Note: the PDK is modified. The flow below ran on IHP SG13G2 with a modified .lib file, in which the cells' delays, pin capacitances and power were randomly rescaled. The results are therefore not those of the original IHP SG13G2. The other PDK files (.lef, .gds, wire RC) are unchanged.

**config.mk**
```make
export PLATFORM = ihp-sg13g2
export DESIGN_NAME = product_accumulator
export DESIGN_NICKNAME = d
export VERILOG_FILES = /design/src/rtl/product_accumulator.sv
export SDC_FILE = /design/constraint.sdc
export NUM_CORES = 1
export LEC_CHECK = 0
export ABC_AREA = 1
export ABC_CLOCK_PERIOD_IN_PS = 8500
export BUFFER_PORTS_ARGS = -buffer_cell sg13g2_buf_2
export CAP_MARGIN = 20
export CORE_ASPECT_RATIO = 1.4
export CORE_MARGIN = 17
export CORE_UTILIZATION = 54
export DETAILED_ROUTE_END_ITERATION = 16
export GPL_TIMING_DRIVEN = 0
export HOLD_SLACK_MARGIN = 0.08
export LIB_FILES = /design/modified/sg13g2_stdcell_typ_1p20V_25C.lib
export PLACE_DENSITY = 0.77
export SLEW_MARGIN = 15
export SYNTH_ARGS = -nofsm -noshare
export SYNTH_HDL_FRONTEND = slang
export SYNTH_SLANG_ARGS = --single-unit
```
**constraint.sdc**
```tcl
create_clock -name clk -period 8.5 [get_ports clk]
set_input_delay 0.425 -clock clk [delete_from_list [all_inputs] [get_ports clk]]
set_output_delay 0.425 -clock clk [all_outputs]
set_load 0.02 [all_outputs]
```
**src/rtl/product_accumulator.sv**
```systemverilog
`default_nettype none
// ============================================================================
// Module   : product_accumulator
// Brief    : Sums a run of signed multiplier products into a saturating
//            accumulator with valid/ready handshakes on input and output.
// Revision : 1.0 - initial release
// ============================================================================
module product_accumulator #(
    parameter int WIDTH = 32,
    parameter int ACC_W = 80,
    parameter int CNT_W = 8
) (
    input  logic                 clk,
    input  logic                 rst_n,
    input  logic                 start,
    input  logic [CNT_W-1:0]     len,
    input  logic                 in_valid,
    output logic                 in_ready,
    input  logic [2*WIDTH-1:0]   in_product,
    output logic                 out_valid,
    input  logic                 out_ready,
    output logic [ACC_W-1:0]     out_acc,
    output logic                 out_ovf,
    output logic                 busy
);

    typedef enum logic [1:0] {
        S_IDLE  = 2'd0,
        S_ACCUM = 2'd1,
        S_DONE  = 2'd2
    } state_t;

    state_t             r_state;
    state_t             w_state_nxt;
    logic [CNT_W-1:0]   r_len;
    logic [CNT_W-1:0]   r_cnt;
    logic [ACC_W-1:0]   r_acc;
    logic               r_ovf;

    logic               w_beat;
    logic               w_last;
    logic [CNT_W-1:0]   w_cnt_inc;
    logic [ACC_W:0]     w_prod_ext;
    logic [ACC_W:0]     w_sum;
    logic               w_sat;
    logic [ACC_W-1:0]   w_acc_nxt;

    assign w_beat    = (r_state == S_ACCUM) && in_valid;
    assign w_cnt_inc = r_cnt + 1'b1;
    assign w_last    = (w_cnt_inc == r_len);

    // One guard bit above the accumulator: overflow shows as the top two bits disagreeing
    assign w_prod_ext = {{(ACC_W + 1 - 2*WIDTH){in_product[2*WIDTH-1]}}, in_product};
    assign w_sum      = {r_acc[ACC_W-1], r_acc} + w_prod_ext;
    assign w_sat      = w_sum[ACC_W] ^ w_sum[ACC_W-1];

    always_comb begin
        w_acc_nxt = w_sum[ACC_W-1:0];
        if (w_sat) begin
            w_acc_nxt = w_sum[ACC_W] ? {1'b1, {(ACC_W-1){1'b0}}}
                                     : {1'b0, {(ACC_W-1){1'b1}}};
        end
    end

    always_comb begin
        w_state_nxt = r_state;
        case (r_state)
            S_IDLE: begin
                if (start) begin
                    w_state_nxt = (len == '0) ? S_DONE : S_ACCUM;
                end
            end
            S_ACCUM: begin
                if (w_beat && w_last) begin
                    w_state_nxt = S_DONE;
                end
            end
            S_DONE: begin
                if (out_ready) begin
                    w_state_nxt = S_IDLE;
                end
            end
            default: w_state_nxt = S_IDLE;
        endcase
    end

    always_ff @(posedge clk) begin
        if (!rst_n) begin
            r_state <= S_IDLE;
        end else begin
            r_state <= w_state_nxt;
        end
    end

    always_ff @(posedge clk) begin
        if (!rst_n) begin
            r_len <= '0;
            r_cnt <= '0;
            r_acc <= '0;
            r_ovf <= 1'b0;
        end else if ((r_state == S_IDLE) && start) begin
            r_len <= len;
            r_cnt <= '0;
            r_acc <= '0;
            r_ovf <= 1'b0;
        end else if (w_beat) begin
            r_cnt <= w_cnt_inc;
            r_acc <= w_acc_nxt;
            if (w_sat) begin
                r_ovf <= 1'b1;
            end
        end
    end

    assign in_ready  = (r_state == S_ACCUM);
    assign out_valid = (r_state == S_DONE);
    assign busy      = (r_state != S_IDLE);
    assign out_acc   = r_acc;
    assign out_ovf   = r_ovf;

endmodule
`default_nettype wire

```
**ihp-sg13g2_excerpts/config.mk**
```make
# Some lines of ihp-sg13g2/config.mk
# The design's config.mk overrides what is set with ?=.
export DONT_USE_CELLS += \
sg13g2_lgcp_1 \
sg13g2_sighold \
sg13g2_slgcp_1 \
sg13g2_dfrbp_2
export MIN_ROUTING_LAYER    ?= Metal2
export MAX_ROUTING_LAYER    ?= Metal5
```
**ihp-sg13g2_excerpts/tech.lef**
```lef
# Some lines of ihp-sg13g2/lef/sg13g2_tech.lef
LAYER Metal1
  TYPE ROUTING ;
  DIRECTION HORIZONTAL ;
  PITCH 0.42 ;
  WIDTH 0.16 ;
END Metal1
LAYER Metal2
  TYPE ROUTING ;
  DIRECTION VERTICAL ;
  PITCH 0.48 ;
  WIDTH 0.20 ;
END Metal2
LAYER Metal3
  TYPE ROUTING ;
  DIRECTION HORIZONTAL ;
  PITCH 0.42 ;
  WIDTH 0.20 ;
END Metal3
LAYER Metal4
  TYPE ROUTING ;
  DIRECTION VERTICAL ;
  PITCH 0.48 ;
  WIDTH 0.20 ;
END Metal4
LAYER Metal5
  TYPE ROUTING ;
  DIRECTION HORIZONTAL ;
  PITCH 0.42 ;
  WIDTH 0.20 ;
END Metal5
# Some lines of ihp-sg13g2/lef/sg13g2_stdcell.lef
SITE CoreSite
  CLASS CORE ;
  SIZE 0.48 BY 3.78 ;
END CoreSite
```
**ihp-sg13g2_excerpts/setRC.tcl**
```tcl
# Some lines of ihp-sg13g2/setRC.tcl
# Resistance in kohm and capacitance in pF, per um of wire. Final timing uses extracted values instead.
set_layer_rc -layer Metal2 -resistance 2.53519E-03 -capacitance 1.69121E-04
set_layer_rc -layer Metal3 -resistance 1.54329E-03 -capacitance 1.82832E-04
set_layer_rc -layer Metal4 -resistance 6.31424E-04 -capacitance 1.66454E-04
set_layer_rc -layer Metal5 -resistance 6.84051E-04 -capacitance 8.57431E-05
set_wire_rc -signal -resistance 2.07259E-03 -capacitance 1.73072E-04
set_wire_rc -clock -resistance 2.48603E-03 -capacitance 1.44812E-04
```
**ihp-sg13g2_excerpts/modified/cells.lib**
```liberty
/* Modified .lib (not the original IHP SG13G2 values) */
/* Excerpt of the modified library that the flow read. It holds, for a selection of cell families,
   the type with the most total area after synthesis of the first run. Some cells of the worst setup
   path after layout of the first run are included. Delay tables are given for some arcs of that
   path, cut to the rows and columns near its slews and loads. Further tables are examples, with
   their first few index points only. Everything else is left out. */
/* /design/modified/sg13g2_stdcell_typ_1p20V_25C.lib (modified) */
library (sg13g2_stdcell_typ_1p20V_25C) {
  delay_model : table_lookup;
  capacitive_load_unit (1,pf);
  leakage_power_unit : "1pW";
  time_unit : "1ns";
  voltage_unit : "1V";
  input_threshold_pct_fall : 50;
  input_threshold_pct_rise : 50;
  nom_voltage : 1.2;
  output_threshold_pct_fall : 50;
  output_threshold_pct_rise : 50;
  slew_lower_threshold_pct_fall : 20;
  slew_lower_threshold_pct_rise : 20;
  slew_upper_threshold_pct_fall : 80;
  slew_upper_threshold_pct_rise : 80;
  power_lut_template (POWER_7x7ds1) {
    variable_1 : input_transition_time;
    variable_2 : total_output_net_capacitance;
  }
  lu_table_template (TIMING_DELAY_7x7ds1) {
    variable_1 : input_net_transition;
    variable_2 : total_output_net_capacitance;
  }
  power_lut_template (passive_POWER_7x1ds1) {
    variable_1 : input_transition_time;
  }
  cell (sg13g2_a21oi_1) {
    area : 9.072;
    cell_leakage_power : 97.3055;
    pin (Y) {
      direction : "output";
      function : "!((A1*A2)+B1)";
      max_capacitance : 0.3;
      internal_power () {
        related_pin : "B1";
        rise_power (POWER_7x7ds1) {
          index_1 ("0.0186, 0.0966, 0.174");
          index_2 ("0.001, 0.0234, 0.039");
          values ( \
            "0.00343946, 0.0041257, 0.0040624", \
            "0.00334829, 0.00374402, 0.00381768", \
            "0.00358447, 0.00362661, 0.00371787" \
          );
        }
      }
    }
    pin (A1) {
      direction : "input";
      capacitance : 0.00355643;
    }
    pin (A2) {
      direction : "input";
      capacitance : 0.0035984;
    }
    pin (B1) {
      direction : "input";
      capacitance : 0.00339638;
    }
  }
  cell (sg13g2_a21oi_2) {
    area : 14.5152;
    pin (Y) {
      direction : "output";
      function : "!((A1*A2)+B1)";
      max_capacitance : 0.6;
      timing () {
        related_pin : "A2";
        timing_sense : negative_unate;
        timing_type : combinational;
        cell_rise (TIMING_DELAY_7x7ds1) {
          index_1 ("0.0186, 0.0966");
          index_2 ("0.001, 0.0468");
          values ( \
            "0.0387565, 0.141149", \
            "0.0596969, 0.166331" \
          );
        }
      }
    }
    pin (A1) {
      direction : "input";
      capacitance : 0.00685939;
    }
    pin (A2) {
      direction : "input";
      capacitance : 0.00717473;
    }
    pin (B1) {
      direction : "input";
      capacitance : 0.00665533;
    }
  }
  cell (sg13g2_and2_1) {
    area : 9.072;
    cell_leakage_power : 89.4465;
    pin (X) {
      direction : "output";
      function : "(A*B)";
      max_capacitance : 0.3;
      timing () {
        related_pin : "A";
        timing_sense : positive_unate;
        timing_type : combinational;
        cell_rise (TIMING_DELAY_7x7ds1) {
          index_1 ("0.0186, 0.0966, 0.174");
          index_2 ("0.001, 0.0234, 0.039");
          values ( \
            "0.0888387, 0.18101, 0.239572", \
            "0.131973, 0.225448, 0.283908", \
            "0.160279, 0.254861, 0.313624" \
          );
        }
      }
    }
    pin (A) {
      direction : "input";
      capacitance : 0.00300022;
    }
    pin (B) {
      direction : "input";
      capacitance : 0.00299262;
    }
  }
  cell (sg13g2_buf_8) {
    area : 23.5872;
    cell_leakage_power : 568.006;
    pin (X) {
      direction : "output";
      function : "A";
      max_capacitance : 2.4;
      timing () {
        related_pin : "A";
        timing_sense : positive_unate;
        timing_type : combinational;
        cell_rise (TIMING_DELAY_7x7ds1) {
          index_1 ("0.0186, 0.0966");
          index_2 ("0.001, 0.1872, 0.312");
          values ( \
            "0.0636923, 0.146731, 0.196739", \
            "0.106793, 0.191172, 0.241011" \
          );
        }
      }
    }
    pin (A) {
      direction : "input";
      capacitance : 0.0110499;
    }
  }
  cell (sg13g2_dfrbpq_1) {
    area : 48.9888;
    cell_leakage_power : 484.99;
    pin (Q) {
      direction : "output";
      function : "IQ";
      max_capacitance : 0.3;
      timing () {
        related_pin : "CLK";
        timing_sense : non_unate;
        timing_type : rising_edge;
        cell_fall (TIMING_DELAY_7x7ds1) {
          index_1 ("0.0186, 0.0966");
          index_2 ("0.001, 0.0234, 0.039");
          values ( \
            "0.209828, 0.2844, 0.331474", \
            "0.260976, 0.33572, 0.38298" \
          );
        }
      }
    }
    pin (CLK) {
      direction : "input";
      capacitance : 0.00279738;
      internal_power () {
        rise_power (passive_POWER_7x1ds1) {
          index_1 ("0.0186, 0.0966, 0.174");
          values ( \
            "0.0165702, 0.0159907, 0.0160303" \
          );
        }
      }
    }
    pin (D) {
      direction : "input";
      capacitance : 0.00143382;
    }
    pin (RESET_B) {
      direction : "input";
      capacitance : 0.00513753;
    }
    ff (IQ,IQN) {
      clear : "RESET_B'";
      clocked_on : "CLK";
      next_state : "D";
    }
  }
  cell (sg13g2_inv_1) {
    area : 5.4432;
    cell_leakage_power : 65.5233;
    pin (Y) {
      direction : "output";
      function : "!(A)";
      max_capacitance : 0.3;
      timing () {
        related_pin : "A";
        timing_sense : negative_unate;
        timing_type : combinational;
        cell_rise (TIMING_DELAY_7x7ds1) {
          index_1 ("0.0966, 0.174, 0.3294");
          index_2 ("0.001, 0.0234, 0.039");
          values ( \
            "0.0390367, 0.124831, 0.168895", \
            "0.0484701, 0.157809, 0.207012", \
            "0.060221, 0.208825, 0.270886" \
          );
        }
      }
    }
    pin (A) {
      direction : "input";
      capacitance : 0.00312552;
    }
  }
  cell (sg13g2_nand2_1) {
    area : 7.2576;
    cell_leakage_power : 59.3093;
    pin (Y) {
      direction : "output";
      function : "!(A*B)";
      max_capacitance : 0.3;
    }
    pin (A) {
      direction : "input";
      capacitance : 0.00375171;
    }
    pin (B) {
      direction : "input";
      capacitance : 0.00387156;
    }
  }
  cell (sg13g2_nand2_2) {
    area : 10.8864;
    pin (Y) {
      direction : "output";
      function : "!(A*B)";
      max_capacitance : 0.6;
      timing () {
        related_pin : "A";
        timing_sense : negative_unate;
        timing_type : combinational;
        cell_rise (TIMING_DELAY_7x7ds1) {
          index_1 ("0.0186, 0.0966");
          index_2 ("0.001, 0.0468");
          values ( \
            "0.017787, 0.075423", \
            "0.0339056, 0.112536" \
          );
        }
      }
    }
    pin (A) {
      direction : "input";
      capacitance : 0.00726911;
    }
    pin (B) {
      direction : "input";
      capacitance : 0.00742707;
    }
  }
  cell (sg13g2_nor2_1) {
    area : 7.2576;
    cell_leakage_power : 53.071;
    pin (Y) {
      direction : "output";
      function : "!(A+B)";
      max_capacitance : 0.3;
      timing () {
        related_pin : "B";
        timing_sense : negative_unate;
        timing_type : combinational;
        cell_rise (TIMING_DELAY_7x7ds1) {
          index_1 ("0.0186, 0.0966, 0.174");
          index_2 ("0.001, 0.0234");
          values ( \
            "0.0354437, 0.167884", \
            "0.0583183, 0.203188", \
            "0.0706742, 0.236449" \
          );
        }
      }
      internal_power () {
        related_pin : "B";
        rise_power (POWER_7x7ds1) {
          index_1 ("0.0186, 0.0966");
          index_2 ("0.001, 0.0234, 0.039");
          values ( \
            "0.00328496, 0.00389937, 0.00390306", \
            "0.00316228, 0.00352688, 0.00357911" \
          );
        }
      }
    }
    pin (A) {
      direction : "input";
      capacitance : 0.0026758;
    }
    pin (B) {
      direction : "input";
      capacitance : 0.00256877;
    }
  }
  cell (sg13g2_o21ai_1) {
    area : 9.072;
    cell_leakage_power : 115.242;
    pin (Y) {
      direction : "output";
      function : "!((A1+A2)*B1)";
      max_capacitance : 0.3;
      timing () {
        related_pin : "A1";
        timing_sense : negative_unate;
        timing_type : combinational;
        cell_rise (TIMING_DELAY_7x7ds1) {
          index_1 ("0.0186, 0.0966");
          index_2 ("0.001, 0.0234, 0.039");
          values ( \
            "0.0768677, 0.257171, 0.380632", \
            "0.109651, 0.294437, 0.418223" \
          );
        }
      }
    }
    pin (A1) {
      direction : "input";
      capacitance : 0.00300068;
    }
    pin (A2) {
      direction : "input";
      capacitance : 0.00297313;
    }
    pin (B1) {
      direction : "input";
      capacitance : 0.00285657;
    }
  }
  cell (sg13g2_or2_1) {
    area : 9.072;
    cell_leakage_power : 80.4265;
    pin (X) {
      direction : "output";
      function : "(A+B)";
      max_capacitance : 0.3;
      timing () {
        related_pin : "A";
        timing_sense : positive_unate;
        timing_type : combinational;
        cell_rise (TIMING_DELAY_7x7ds1) {
          index_1 ("0.0186, 0.0966, 0.174");
          index_2 ("0.001, 0.0234, 0.039");
          values ( \
            "0.0529847, 0.115001, 0.155828", \
            "0.0879186, 0.150426, 0.191303", \
            "0.110447, 0.173772, 0.21461" \
          );
        }
      }
    }
    pin (A) {
      direction : "input";
      capacitance : 0.00328344;
    }
    pin (B) {
      direction : "input";
      capacitance : 0.00305517;
    }
  }
  cell (sg13g2_tiehi) {
    area : 7.2576;
    cell_leakage_power : 42.9689;
    pin (L_HI) {
      direction : "output";
      function : "1";
    }
  }
  cell (sg13g2_xnor2_1) {
    area : 14.5152;
    cell_leakage_power : 112.965;
    pin (Y) {
      direction : "output";
      function : "!(A^B)";
      max_capacitance : 0.3;
      timing () {
        related_pin : "A";
        timing_sense : non_unate;
        timing_type : combinational;
        cell_rise (TIMING_DELAY_7x7ds1) {
          index_1 ("0.0186, 0.0966");
          index_2 ("0.001, 0.0234, 0.039");
          values ( \
            "0.0511323, 0.17523, 0.259766", \
            "0.0770215, 0.205468, 0.290346" \
          );
        }
      }
    }
    pin (A) {
      direction : "input";
      capacitance : 0.00500339;
    }
    pin (B) {
      direction : "input";
      capacitance : 0.0045286;
    }
  }
}
```
The following results are with the modified .lib, not the original.
Yosys cells after proc, flatten, opt, wreduce, memory -nomap -nowiden:

Index checks and enable logic that the tools add are counted.

* register bits after elaboration: 99
* logic and storage cells: 31
* output and inout port bits: 84

* eq/ne operators: 6
* reduce and logical (&&, ||, !) cells: 9
* add/subtract/negate cells: 2
* muxes and demuxes: 7
* bitwise operators: 2

Operator list (count)
* 2-to-1 mux 80 bit: 2
* adder 80 x 64 -> 81 bit: 1
* adder 8 x 1 -> 8 bit, second input constant: 1
* equality test 8 bit: 1
* zero test 8 bit: 1
* 2-to-1 mux 2 bit: 4
* one-hot mux 2 bit (3 select lines): 1
* != test 2 x 1 -> 1 bit, second input constant: 2
* logical AND 1 bit: 3
* AND reduction 3 bit: 1
* equality test 2 x 1 -> 1 bit, second input constant: 1
* equality test 2 bit, second input constant: 1
* zero test 2 bit: 1
* != test 2 bit, second input constant: 1
* AND reduction 2 bit: 1
* nonzero test 2 bit: 1
* OR reduction 2 bit: 1
* inverter 1 bit: 1
* bitwise XOR 1 bit: 1

Logic depth before layout (Yosys ltp):

Gate-level depths: netlist of the first run.

* depth after elaboration: 5
* depth in mapped cells: 45
* mapped depth without buffers: 44

Worst setup path before layout of the first run:

No wires, ideal clock.

* path type: in2reg
* start: in in_product[0]
* end: reg r_acc[49] (netlist: out_acc[49])
* stages on the path: 45
* path slack: 5.623 ns
* arrival time: 2.714 ns
* required time: 8.337 ns
* cell sequence: nand2_2 -> inv_4 -> a21oi_2 -> a21oi_2 -> nand2_2 -> a21oi_2 -> nand2_2 -> a21oi_2 -> nand2_2 -> a21oi_2 -> nand2_2 -> nand2_2 -> nand2_2 -> nand2_2 -> nand2_2 -> nand2_2 -> nand2_2 -> nand2_2 -> [9 not listed] -> nand2_2 -> nand2_2 -> nand2_2 -> nand2_2 -> nand2_2 -> nand2_2 -> nand2_2 -> nand2_2 -> nand2_2 -> a21oi_2 -> nor3_2 -> nor2_1 -> nand2b_1 -> nor2b_2 -> buf_8 -> buf_16 -> buf_16 -> a21oi_2

* cells in the longest elaborated chain, start to end: 3
* elaborated cells between the ends (all ways): 4

Ends and longest elaborated chain
* from (decl): line 19 `input logic [2*WIDTH-1:0] in_product,`
* adder 80 x 64 -> 81 bit (*): line 54 `assign w_sum = {r_acc[ACC_W-1], r_acc} + w_prod_ext;`
* 2-to-1 mux 80 bit / bitwise XOR 1 bit (equally long branches): line 60, 55
* 2-to-1 mux 80 bit (*): line 59 `if (w_sat) begin`
* to (signal assigned): line 108 `r_acc <= w_acc_nxt;`
* to (decl): line 37 `logic [ACC_W-1:0] r_acc;`

Every way passes the cells marked *; elsewhere a longest branch is shown, timed or not.
A chain may end at the register's enable or synchronous reset.

Worst setup path after layout of the first run:

* start: reg r_acc[1] (netlist: out_acc[1])
* end: reg r_acc[51] (netlist: out_acc[51])

* cells in the longest elaborated chain, start to end: 3
* elaborated cells between the ends (all ways): 4

Ends and longest elaborated chain (line)
* adder 80 x 64 -> 81 bit (*): 54
* 2-to-1 mux 80 bit / bitwise XOR 1 bit (equally long branches): 60, 55
* 2-to-1 mux 80 bit (*): 59

Marked as above.

Use of the excerpt's cells after synthesis of the first run:

Instances and area
* dfrbpq_1: count 99, area of all instances 4849.9 µm²
* a21oi_1: count 224, area of all instances 2032.1 µm²
* nor2_1: count 218, area of all instances 1582.2 µm²
* nand2_1: count 197, area of all instances 1429.7 µm²
* inv_1: count 226, area of all instances 1230.2 µm²
* xnor2_1: count 81, area of all instances 1175.7 µm²
* o21ai_1: count 128, area of all instances 1161.2 µm²
* nand2_2: count 39, area of all instances 424.6 µm²
* a21oi_2: count 16, area of all instances 232.2 µm²
* buf_8: count 8, area of all instances 188.7 µm²
* or2_1: count 7, area of all instances 63.5 µm²
* and2_1: count 6, area of all instances 54.4 µm²
* tiehi: count 1, area of all instances 7.3 µm²
* types not in the excerpt (21): count 160, area of all instances 1781.5 µm²
* all cells: count 1410, area of all instances 16213.2 µm²

Worst setup path after layout of the first run, arc by arc:

Extracted parasitics: loads include the wires, and delays are computed at the effective capacitance, not at the whole load.

* path type: reg2reg
* launch clock arrival: 0.3963 ns

Arcs
* dfrbpq_1: pins CLK->Q, transitions rise->fall, wire delay to the input 0.0000 ns, slew at the input 0.0370 ns, fanout 4, output load 0.0210 pF, cell delay 0.2883 ns
* inv_1: pins A->Y, transitions fall->rise, wire delay to the input 0.0004 ns, slew at the input 0.0981 ns, fanout 1, output load 0.0082 pF, cell delay 0.0668 ns
* nand2_2: pins A->Y, transitions rise->fall, wire delay to the input 0.0001 ns, slew at the input 0.0528 ns, fanout 2, output load 0.0121 pF, cell delay 0.0551 ns
* a21oi_2: pins A2->Y, transitions fall->rise, wire delay to the input 0.0001 ns, slew at the input 0.0448 ns, fanout 2, output load 0.0138 pF, cell delay 0.0748 ns
* a21oi_2: pins A1->Y, transitions rise->fall, wire delay to the input 0.0001 ns, slew at the input 0.0617 ns, fanout 2, output load 0.0156 pF, cell delay 0.0645 ns
* nand2_2: pins A->Y, transitions fall->rise, wire delay to the input 0.0003 ns, slew at the input 0.0513 ns, fanout 2, output load 0.0108 pF, cell delay 0.0388 ns
* a21oi_2: pins A1->Y, transitions rise->fall, wire delay to the input 0.0001 ns, slew at the input 0.0352 ns, fanout 2, output load 0.0129 pF, cell delay 0.0518 ns
* nand2_2: pins A->Y, transitions fall->rise, wire delay to the input 0.0001 ns, slew at the input 0.0461 ns, fanout 2, output load 0.0124 pF, cell delay 0.0396 ns
* a21oi_2: pins A1->Y, transitions rise->fall, wire delay to the input 0.0001 ns, slew at the input 0.0438 ns, fanout 2, output load 0.0130 pF, cell delay 0.0544 ns
* nand2_2: pins A->Y, transitions fall->rise, wire delay to the input 0.0002 ns, slew at the input 0.0461 ns, fanout 3, output load 0.0177 pF, cell delay 0.0472 ns
* a21oi_2: pins A1->Y, transitions rise->fall, wire delay to the input 0.0002 ns, slew at the input 0.0520 ns, fanout 3, output load 0.0230 pF, cell delay 0.0740 ns
* nand2_2: pins A->Y, transitions fall->rise, wire delay to the input 0.0005 ns, slew at the input 0.0660 ns, fanout 1, output load 0.0085 pF, cell delay 0.0391 ns
* [24 not listed]
* nand2_2: pins A->Y, transitions rise->fall, wire delay to the input 0.0000 ns, slew at the input 0.0285 ns, fanout 4, output load 0.0326 pF, cell delay 0.0881 ns
* a21oi_2: pins A1->Y, transitions fall->rise, wire delay to the input 0.0007 ns, slew at the input 0.0952 ns, fanout 3, output load 0.0216 pF, cell delay 0.0996 ns
* nor3_2: pins C->Y, transitions rise->fall, wire delay to the input 0.0003 ns, slew at the input 0.0850 ns, fanout 2, output load 0.0129 pF, cell delay 0.0594 ns
* nor2_1: pins B->Y, transitions fall->rise, wire delay to the input 0.0002 ns, slew at the input 0.0394 ns, fanout 1, output load 0.0035 pF, cell delay 0.0567 ns
* nand2b_1: pins A_N->Y, transitions rise->rise, wire delay to the input 0.0000 ns, slew at the input 0.0600 ns, fanout 2, output load 0.0087 pF, cell delay 0.0803 ns
* nor2b_2: pins B_N->Y, transitions rise->rise, wire delay to the input 0.0001 ns, slew at the input 0.0483 ns, fanout 1, output load 0.0122 pF, cell delay 0.1261 ns
* buf_8: pins A->X, transitions rise->rise, wire delay to the input 0.0001 ns, slew at the input 0.0916 ns, fanout 7, output load 0.0834 pF, cell delay 0.1407 ns
* buf_16: pins A->X, transitions rise->rise, wire delay to the input 0.0014 ns, slew at the input 0.0626 ns, fanout 3, output load 0.0206 pF, cell delay 0.0924 ns
* buf_1: pins A->X, transitions rise->rise, wire delay to the input 0.0002 ns, slew at the input 0.0241 ns, fanout 8, output load 0.0746 pF, cell delay 0.2957 ns
* buf_16: pins A->X, transitions rise->rise, wire delay to the input 0.0024 ns, slew at the input 0.3502 ns, fanout 3, output load 0.0301 pF, cell delay 0.1860 ns
* buf_1: pins A->X, transitions rise->rise, wire delay to the input 0.0004 ns, slew at the input 0.0420 ns, fanout 8, output load 0.0685 pF, cell delay 0.2857 ns
* a21oi_2: pins A1->Y, transitions rise->fall, wire delay to the input 0.0012 ns, slew at the input 0.3217 ns, fanout 1, output load 0.0054 pF, cell delay 0.0903 ns

* arrival time: 4.0209 ns
* required time: 8.7249 ns
* path slack: 4.7040 ns

The following results are with the modified .lib, not the original.
==> results of run 1 <==
cells in the final DEF, fill, tap and decap left out, types with 39 or more instances in the layout:
master    synthesis  final
nor2_1          218    218
inv_1           226    226
buf_1            21     74
o21ai_1         128    128
dfrbpq_1         99     99
tiehi             1     99
nand2_1         197    197
xnor2_1          81     81
nand2_2          39     39
a21oi_1         224    224
buf_2             3    161
sequential cells by signal, summed over array words and instances (netlist names):
| signal | flops |
|---|---|
| r_len | 8 |
| r_state | 2 |
| out_ovf | 1 |
| r_cnt | 8 |
| out_acc | 80 |
power by group:
part,internal (mW),switching [mW]
sequential,1.09,0.0467
clock,0.452,0.167
combinational,0.355,0.383
layer usage:
metal	wire length, um	track usage (%)	part of all wire (%)
Metal4	2200	0.590	6.1
Metal3	15000	16.8	41
Metal2	19100	29.9	53
Metal5	38	0	0.10
worst max-delay path, delay by kind of cell (launching register included):
kind,cells,cell delay [ps]
buffers and inverters,6,1080
and+or+nand+nor,34,1770
DFF,1,290
AOI/OAI and AO/OA,7,490
path summary, 6_finish.rpt:
path | depth (start not counted) | to | startpoint | slack (ps)
max | 47 | out_acc[51]$_SDFFE_PP0P_ | out_acc[1]$_SDFFE_PP0P_ | 4700
min | 4 | r_state[1]$_SDFFE_PN0P_ | out_ready | 250
max reg2reg | 47 | out_acc[51]$_SDFFE_PP0P_ | out_acc[1]$_SDFFE_PP0P_ | 4700
min reg2reg | 2 | r_len[3]$_SDFFE_PN0P_ | r_len[3]$_SDFFE_PN0P_ | 370
logic make-up after synthesis:
group	count (synthesis)	share of synthesized area, %
AO/OA/AOI/OAI	390	22.8
buffers and inverters	272	11.4
flip-flops	99	29.9
AND/OR/NAND/NOR	544	26.5
other	1	0.0448
XOR/XNOR	104	9.31
final cells by class:
class                      count  area share [%]
multi-input combinational   1038            48.7
buffer                        43            3.03
sequential                    99            24.9
inverter                     229            6.50
timing repair buffer         198            8.84
clock buffer                  30            4.33
tie                           99            3.69
stage by stage:
step	hold slack, ps	util, %	instance area, um^2	power (mW)
floorplan	340	-	16900	1.68
global placement	353	62.8	18400	1.85
detailed placement	357	63.8	18600	1.88
CTS	220	66.7	19500	2.51
global route	235	66.7	19500	2.60
finish	252	66.7	19500	2.50
==> run metrics, run 1 <==
outcome finished with violations; violated checks max-fanout violations; Yosys reg bits 99; worst-margin pin slew 365 ps; GRT Overall Usage 11.4%; Via Count 9523; width of the die 180 um; CTS Hold Buffers Added 0; vias per cell 5.49; number of global-route vias before repair 9321; ranking of synthesized cells by area dfrbpq_1, a21oi_1, nor2_1; GP Congestion 0.559; Crit path top cell by count nand2_2; Well Taps 0; RSZ-0062 raised after global routing no; min-delay worst type input pin to flop; antenna violations before repair 0; TritonCTS Sinks 99; CTS tree built; cts bufs inserted 17; Final HPWL DP 30400 um; Starting Density 55.5%; register area share after synthesis 29.9%; cts repair resizes 0; postcts setup bufs 0; io pins 161; Final Setup Violations 0; Worst setup EP type flop; number of diodes 0; clock buffer depth 2; critical path arrival 4020 ps; Final WS setup 4700 ps; Synth Flop Type dfrbpq_1; CP max FO 8; Root Driver buf_8; clock slew at reported path FFs 40 ps; Die Span Y 239 um; Tmin final 3800 ps; filler instances 1652; max-cap violation count 0; Max Clock Skew 11.0 ps; row count 53; kind of start point of the critical path flop; leading cell type by number of instances after synthesis inv_1; Pwr per Cell Area 128 nW/um^2; ANT nets after route 0; Post-Place Cells 1706; Syn Std Cell Area 16200 um^2; Routed WL per cell 20.9 um; Mean Syn Cell Area 11.5 um^2; largest net degree at the start of global routing 17; commonest cells in the netlist inv_1, a21oi_1, nor2_1; first-pass GRT wire length 58000 um; Fmax 0.263 GHz; GRT Residual Overflow 0; starting DRC count in detailed routing 647; Slew headroom 85.4%; Skew-Pair Late Insertion Delay 400 ps; fraction of layout cells with a size suffix above 1 15.0%; drt first pass iters 5; CP peak stage delay 300 ps; fin crit share 44.7%; Worst IR Drop VDD 2290 uV; post-route insts no fill 1736; sum of negative setup slack 0 ps; wirelength, routed 36300 um; Yosys top cell area share 29.9%; instance count of the mapped netlist 1410; pins over their fanout limit 1; nets 1802; footprint of the multi-input gates 9500 um^2; htree depth 4; CP Data Required Time 8720 ps; Crit Path Class flop to flop; final number of max-transition violations 0; Yosys cell types 34; core area 29200 um^2; CP max stage cell buf_1; Setup WS pre-CTS 4460 ps; cell leakage power 533 nW; Port Buf Inserts 158; Yosys top cell by area dfrbpq_1; synthesis-to-layout area growth 20.2%; die area 43100 um^2; FF+latch area 4850 um^2; Hold Violations, Final 0; drc violations 0; yosys warns 1
Power figures use the tool's default switching activity.
==> run 2, diff against run 1 <==
--- a/config.mk
+++ b/config.mk
@@ -6,7 +6,7 @@
 export NUM_CORES = 1
 export LEC_CHECK = 0
 export ABC_AREA = 1
-export ABC_CLOCK_PERIOD_IN_PS = 8500
+export ABC_CLOCK_PERIOD_IN_PS = 3800
 export BUFFER_PORTS_ARGS = -buffer_cell sg13g2_buf_2
 export CAP_MARGIN = 20
 export CORE_ASPECT_RATIO = 1.4
==> constraint.sdc (replaced) <==
create_clock -name clk -period 3.8 [get_ports clk]
set_input_delay 0.19 -clock clk [delete_from_list [all_inputs] [get_ports clk]]
set_output_delay 0.19 -clock clk [all_outputs]
set_load 0.02 [all_outputs]
The following results are with the modified .lib, not the original.
==> run metrics, run 2 (synthesis gave the netlist of run 1 again) <==
GP Congestion 0.559 (unchanged); Die Span Y 239 um (unchanged); Setup WS pre-CTS -25.0 ps (-4490 ps); drt first pass iters 5 (unchanged); row count 53 (unchanged); worst hold slack 119 ps (-133 ps); CP Data Required Time 4030 ps (-4690 ps); Final WS setup 322 ps (-4380 ps); fraction of layout cells with a size suffix above 1 15.2% (+0.17 points); final number of max-transition violations 0 (unchanged); Slew headroom 86.9% (+1.4 points); Internal Power 4.27 mW (+120%); Pwr per Cell Area 285 nW/um^2 (+120%); die area 43100 um^2 (unchanged); max-cap violation count 0 (unchanged); commonest non-fill, non-tap cells in the layout inv_1, a21oi_1, nor2_1; Final Setup Violations 0 (unchanged); Final HPWL DP 30400 um (unchanged); cell leakage power 530 nW (-0.64%); Tmin final 3480 ps (-318 ps); Worst setup EP type flop; Total Power 5.61 mW (+120%); ANT nets after route 0 (unchanged); GRT Overall Usage 11.5% (+0.11 points); Buf+Inv Stages, Crit Path 6 (unchanged); violated checks max-fanout violations; Routed WL per cell 21.0 um (+0.28%); clock buffer depth 2 (unchanged); wirelength, routed 36700 um (+1.0%); htree depth 4 (unchanged); CTS tree built; Core Util, Final 67.5% (+0.79 points); CP max stage cell dfrbpq_1; core area 29200 um^2 (unchanged); Starting Density 55.5% (unchanged); CP max FO 8 (unchanged); max reg flops 80 (unchanged); io pins 161 (unchanged); Well Taps 0 (unchanged); delay-heaviest family, CP simple AND/OR/NAND/NOR gates; Hold Violations, Final 0 (unchanged); Worst IR Drop VDD 5130 uV (+120%); min-delay worst type input pin to flop; Crit path top cell by count nand2_2; post-route insts no fill 1749 (+0.75%); first-pass GRT wire length 58600 um (+0.97%); Root Driver buf_8; commonest non-fill, non-tap cell in the layout inv_1; Skew-Pair Late Insertion Delay 400 ps (about the same); Fmax 0.288 GHz (+9.1%); synthesis-to-layout area growth 21.7%; Post-Place Cells 1706 (unchanged); sum of negative setup slack 0 ps (unchanged); pins over their fanout limit 1 (unchanged); CP peak stage delay 320 ps (+20 ps); number of global-route vias before repair 9380 (+0.63%); Placement Cell Area 18600 um^2 (unchanged); kind of start point of the critical path flop; critical path arrival 3710 ps (-310 ps); width of the die 180 um (unchanged); Net Sw Frac 23.9% (about the same); nets 1815 (+0.72%); Reg power frac 45.4% (-0.2 points); drc violations 0 (unchanged); number of diodes 0 (unchanged); vias per cell 5.50 (+0.18%); largest net degree at the start of global routing 17 (unchanged); Crit Path Class flop to flop; switching pwr 1.34 mW (+130%); outcome finished with violations; fin crit share 91.5% (+47 points); worst-margin pin slew 330 ps (-35.2 ps); TritonCTS Sinks 99 (unchanged); GRT Residual Overflow 0 (unchanged); clock slew at reported path FFs 40 ps (about the same); design area 19700 um^2 (+1.2%); Max Clock Skew 11.0 ps (+0.00780 ps); cts bufs inserted 17 (unchanged); antenna violations before repair 0 (unchanged); RSZ-0062 raised after global routing no; starting DRC count in detailed routing 593 (-8.3%); Combinational Power Share 29.9% (+0.4 points); clock share of power 24.7% (about the same); Port Buf Inserts 158 (unchanged); Via Count 9612 (+0.93%)
-- run 2: layout make-up --
cell class | instances | area (um^2)
Clock buffer | 30 | 844
Fill cell | 1614 | 9510
Tie cell | 99 | 719
Inverter | 229 | 1270
Buffer | 43 | 590
Multi-Input combinational cell | 1038 | 9500
Timing Repair Buffer | 211 | 1960
Sequential cell | 99 | 4850
-- run 2: power by group through the flow --
stage               clock network, mW  registers (mW)  logic [mW]
floorplan                           0            2.61        1.14
global placement                    0            2.57        1.57
detailed placement                  0            2.58        1.64
CTS                              1.41            2.55        1.67
global route                     1.45            2.56        1.83
finish                           1.39            2.55        1.68
-- run 2: path summary, 6_finish.rpt --
path / cells past startpoint / start / slack (ps) / endpoint
max: 47 / out_acc[0]$_SDFFE_PP0P_ / 320 / out_acc[51]$_SDFFE_PP0P_
min: 5 / in_product[3] / 120 / out_acc[3]$_SDFFE_PP0P_
max reg2reg: 47 / out_acc[0]$_SDFFE_PP0P_ / 320 / out_acc[51]$_SDFFE_PP0P_
min reg2reg: 2 / r_len[3]$_SDFFE_PN0P_ / 370 / r_len[3]$_SDFFE_PN0P_
-- run 2: per-layer routing --
metal | up-vias | wire length, um | track usage, %
Metal1 | 5105 | - | -
Metal2 | 4198 | 19500 | 30.3
Metal3 | 303 | 15000 | 16.8
Metal4 | 6 | 2190 | 0.590
Metal5 | - | 50 | 0
-- run 2: worst reg2reg max path: cells and delay by family, from the launching register on --
| family | cells | stage delay (ps) |
|---|---|---|
| AO/OA/AOI/OAI | 7 | 510 |
| buffers and inverters | 6 | 680 |
| flip-flops | 1 | 320 |
| AND/OR/NAND/NOR | 34 | 1840 |
-- run 2: timing repair --
action / CTS / global route
setup buffers: 0 / 0
endpoints found under the hold margin: 11 / 0
hold buffers: 13 / 0
endpoints found under the setup margin: 8 / 19
pin swaps: 0 / 0
gates resized for setup: 2 / 5
gates cloned: 0 / 0
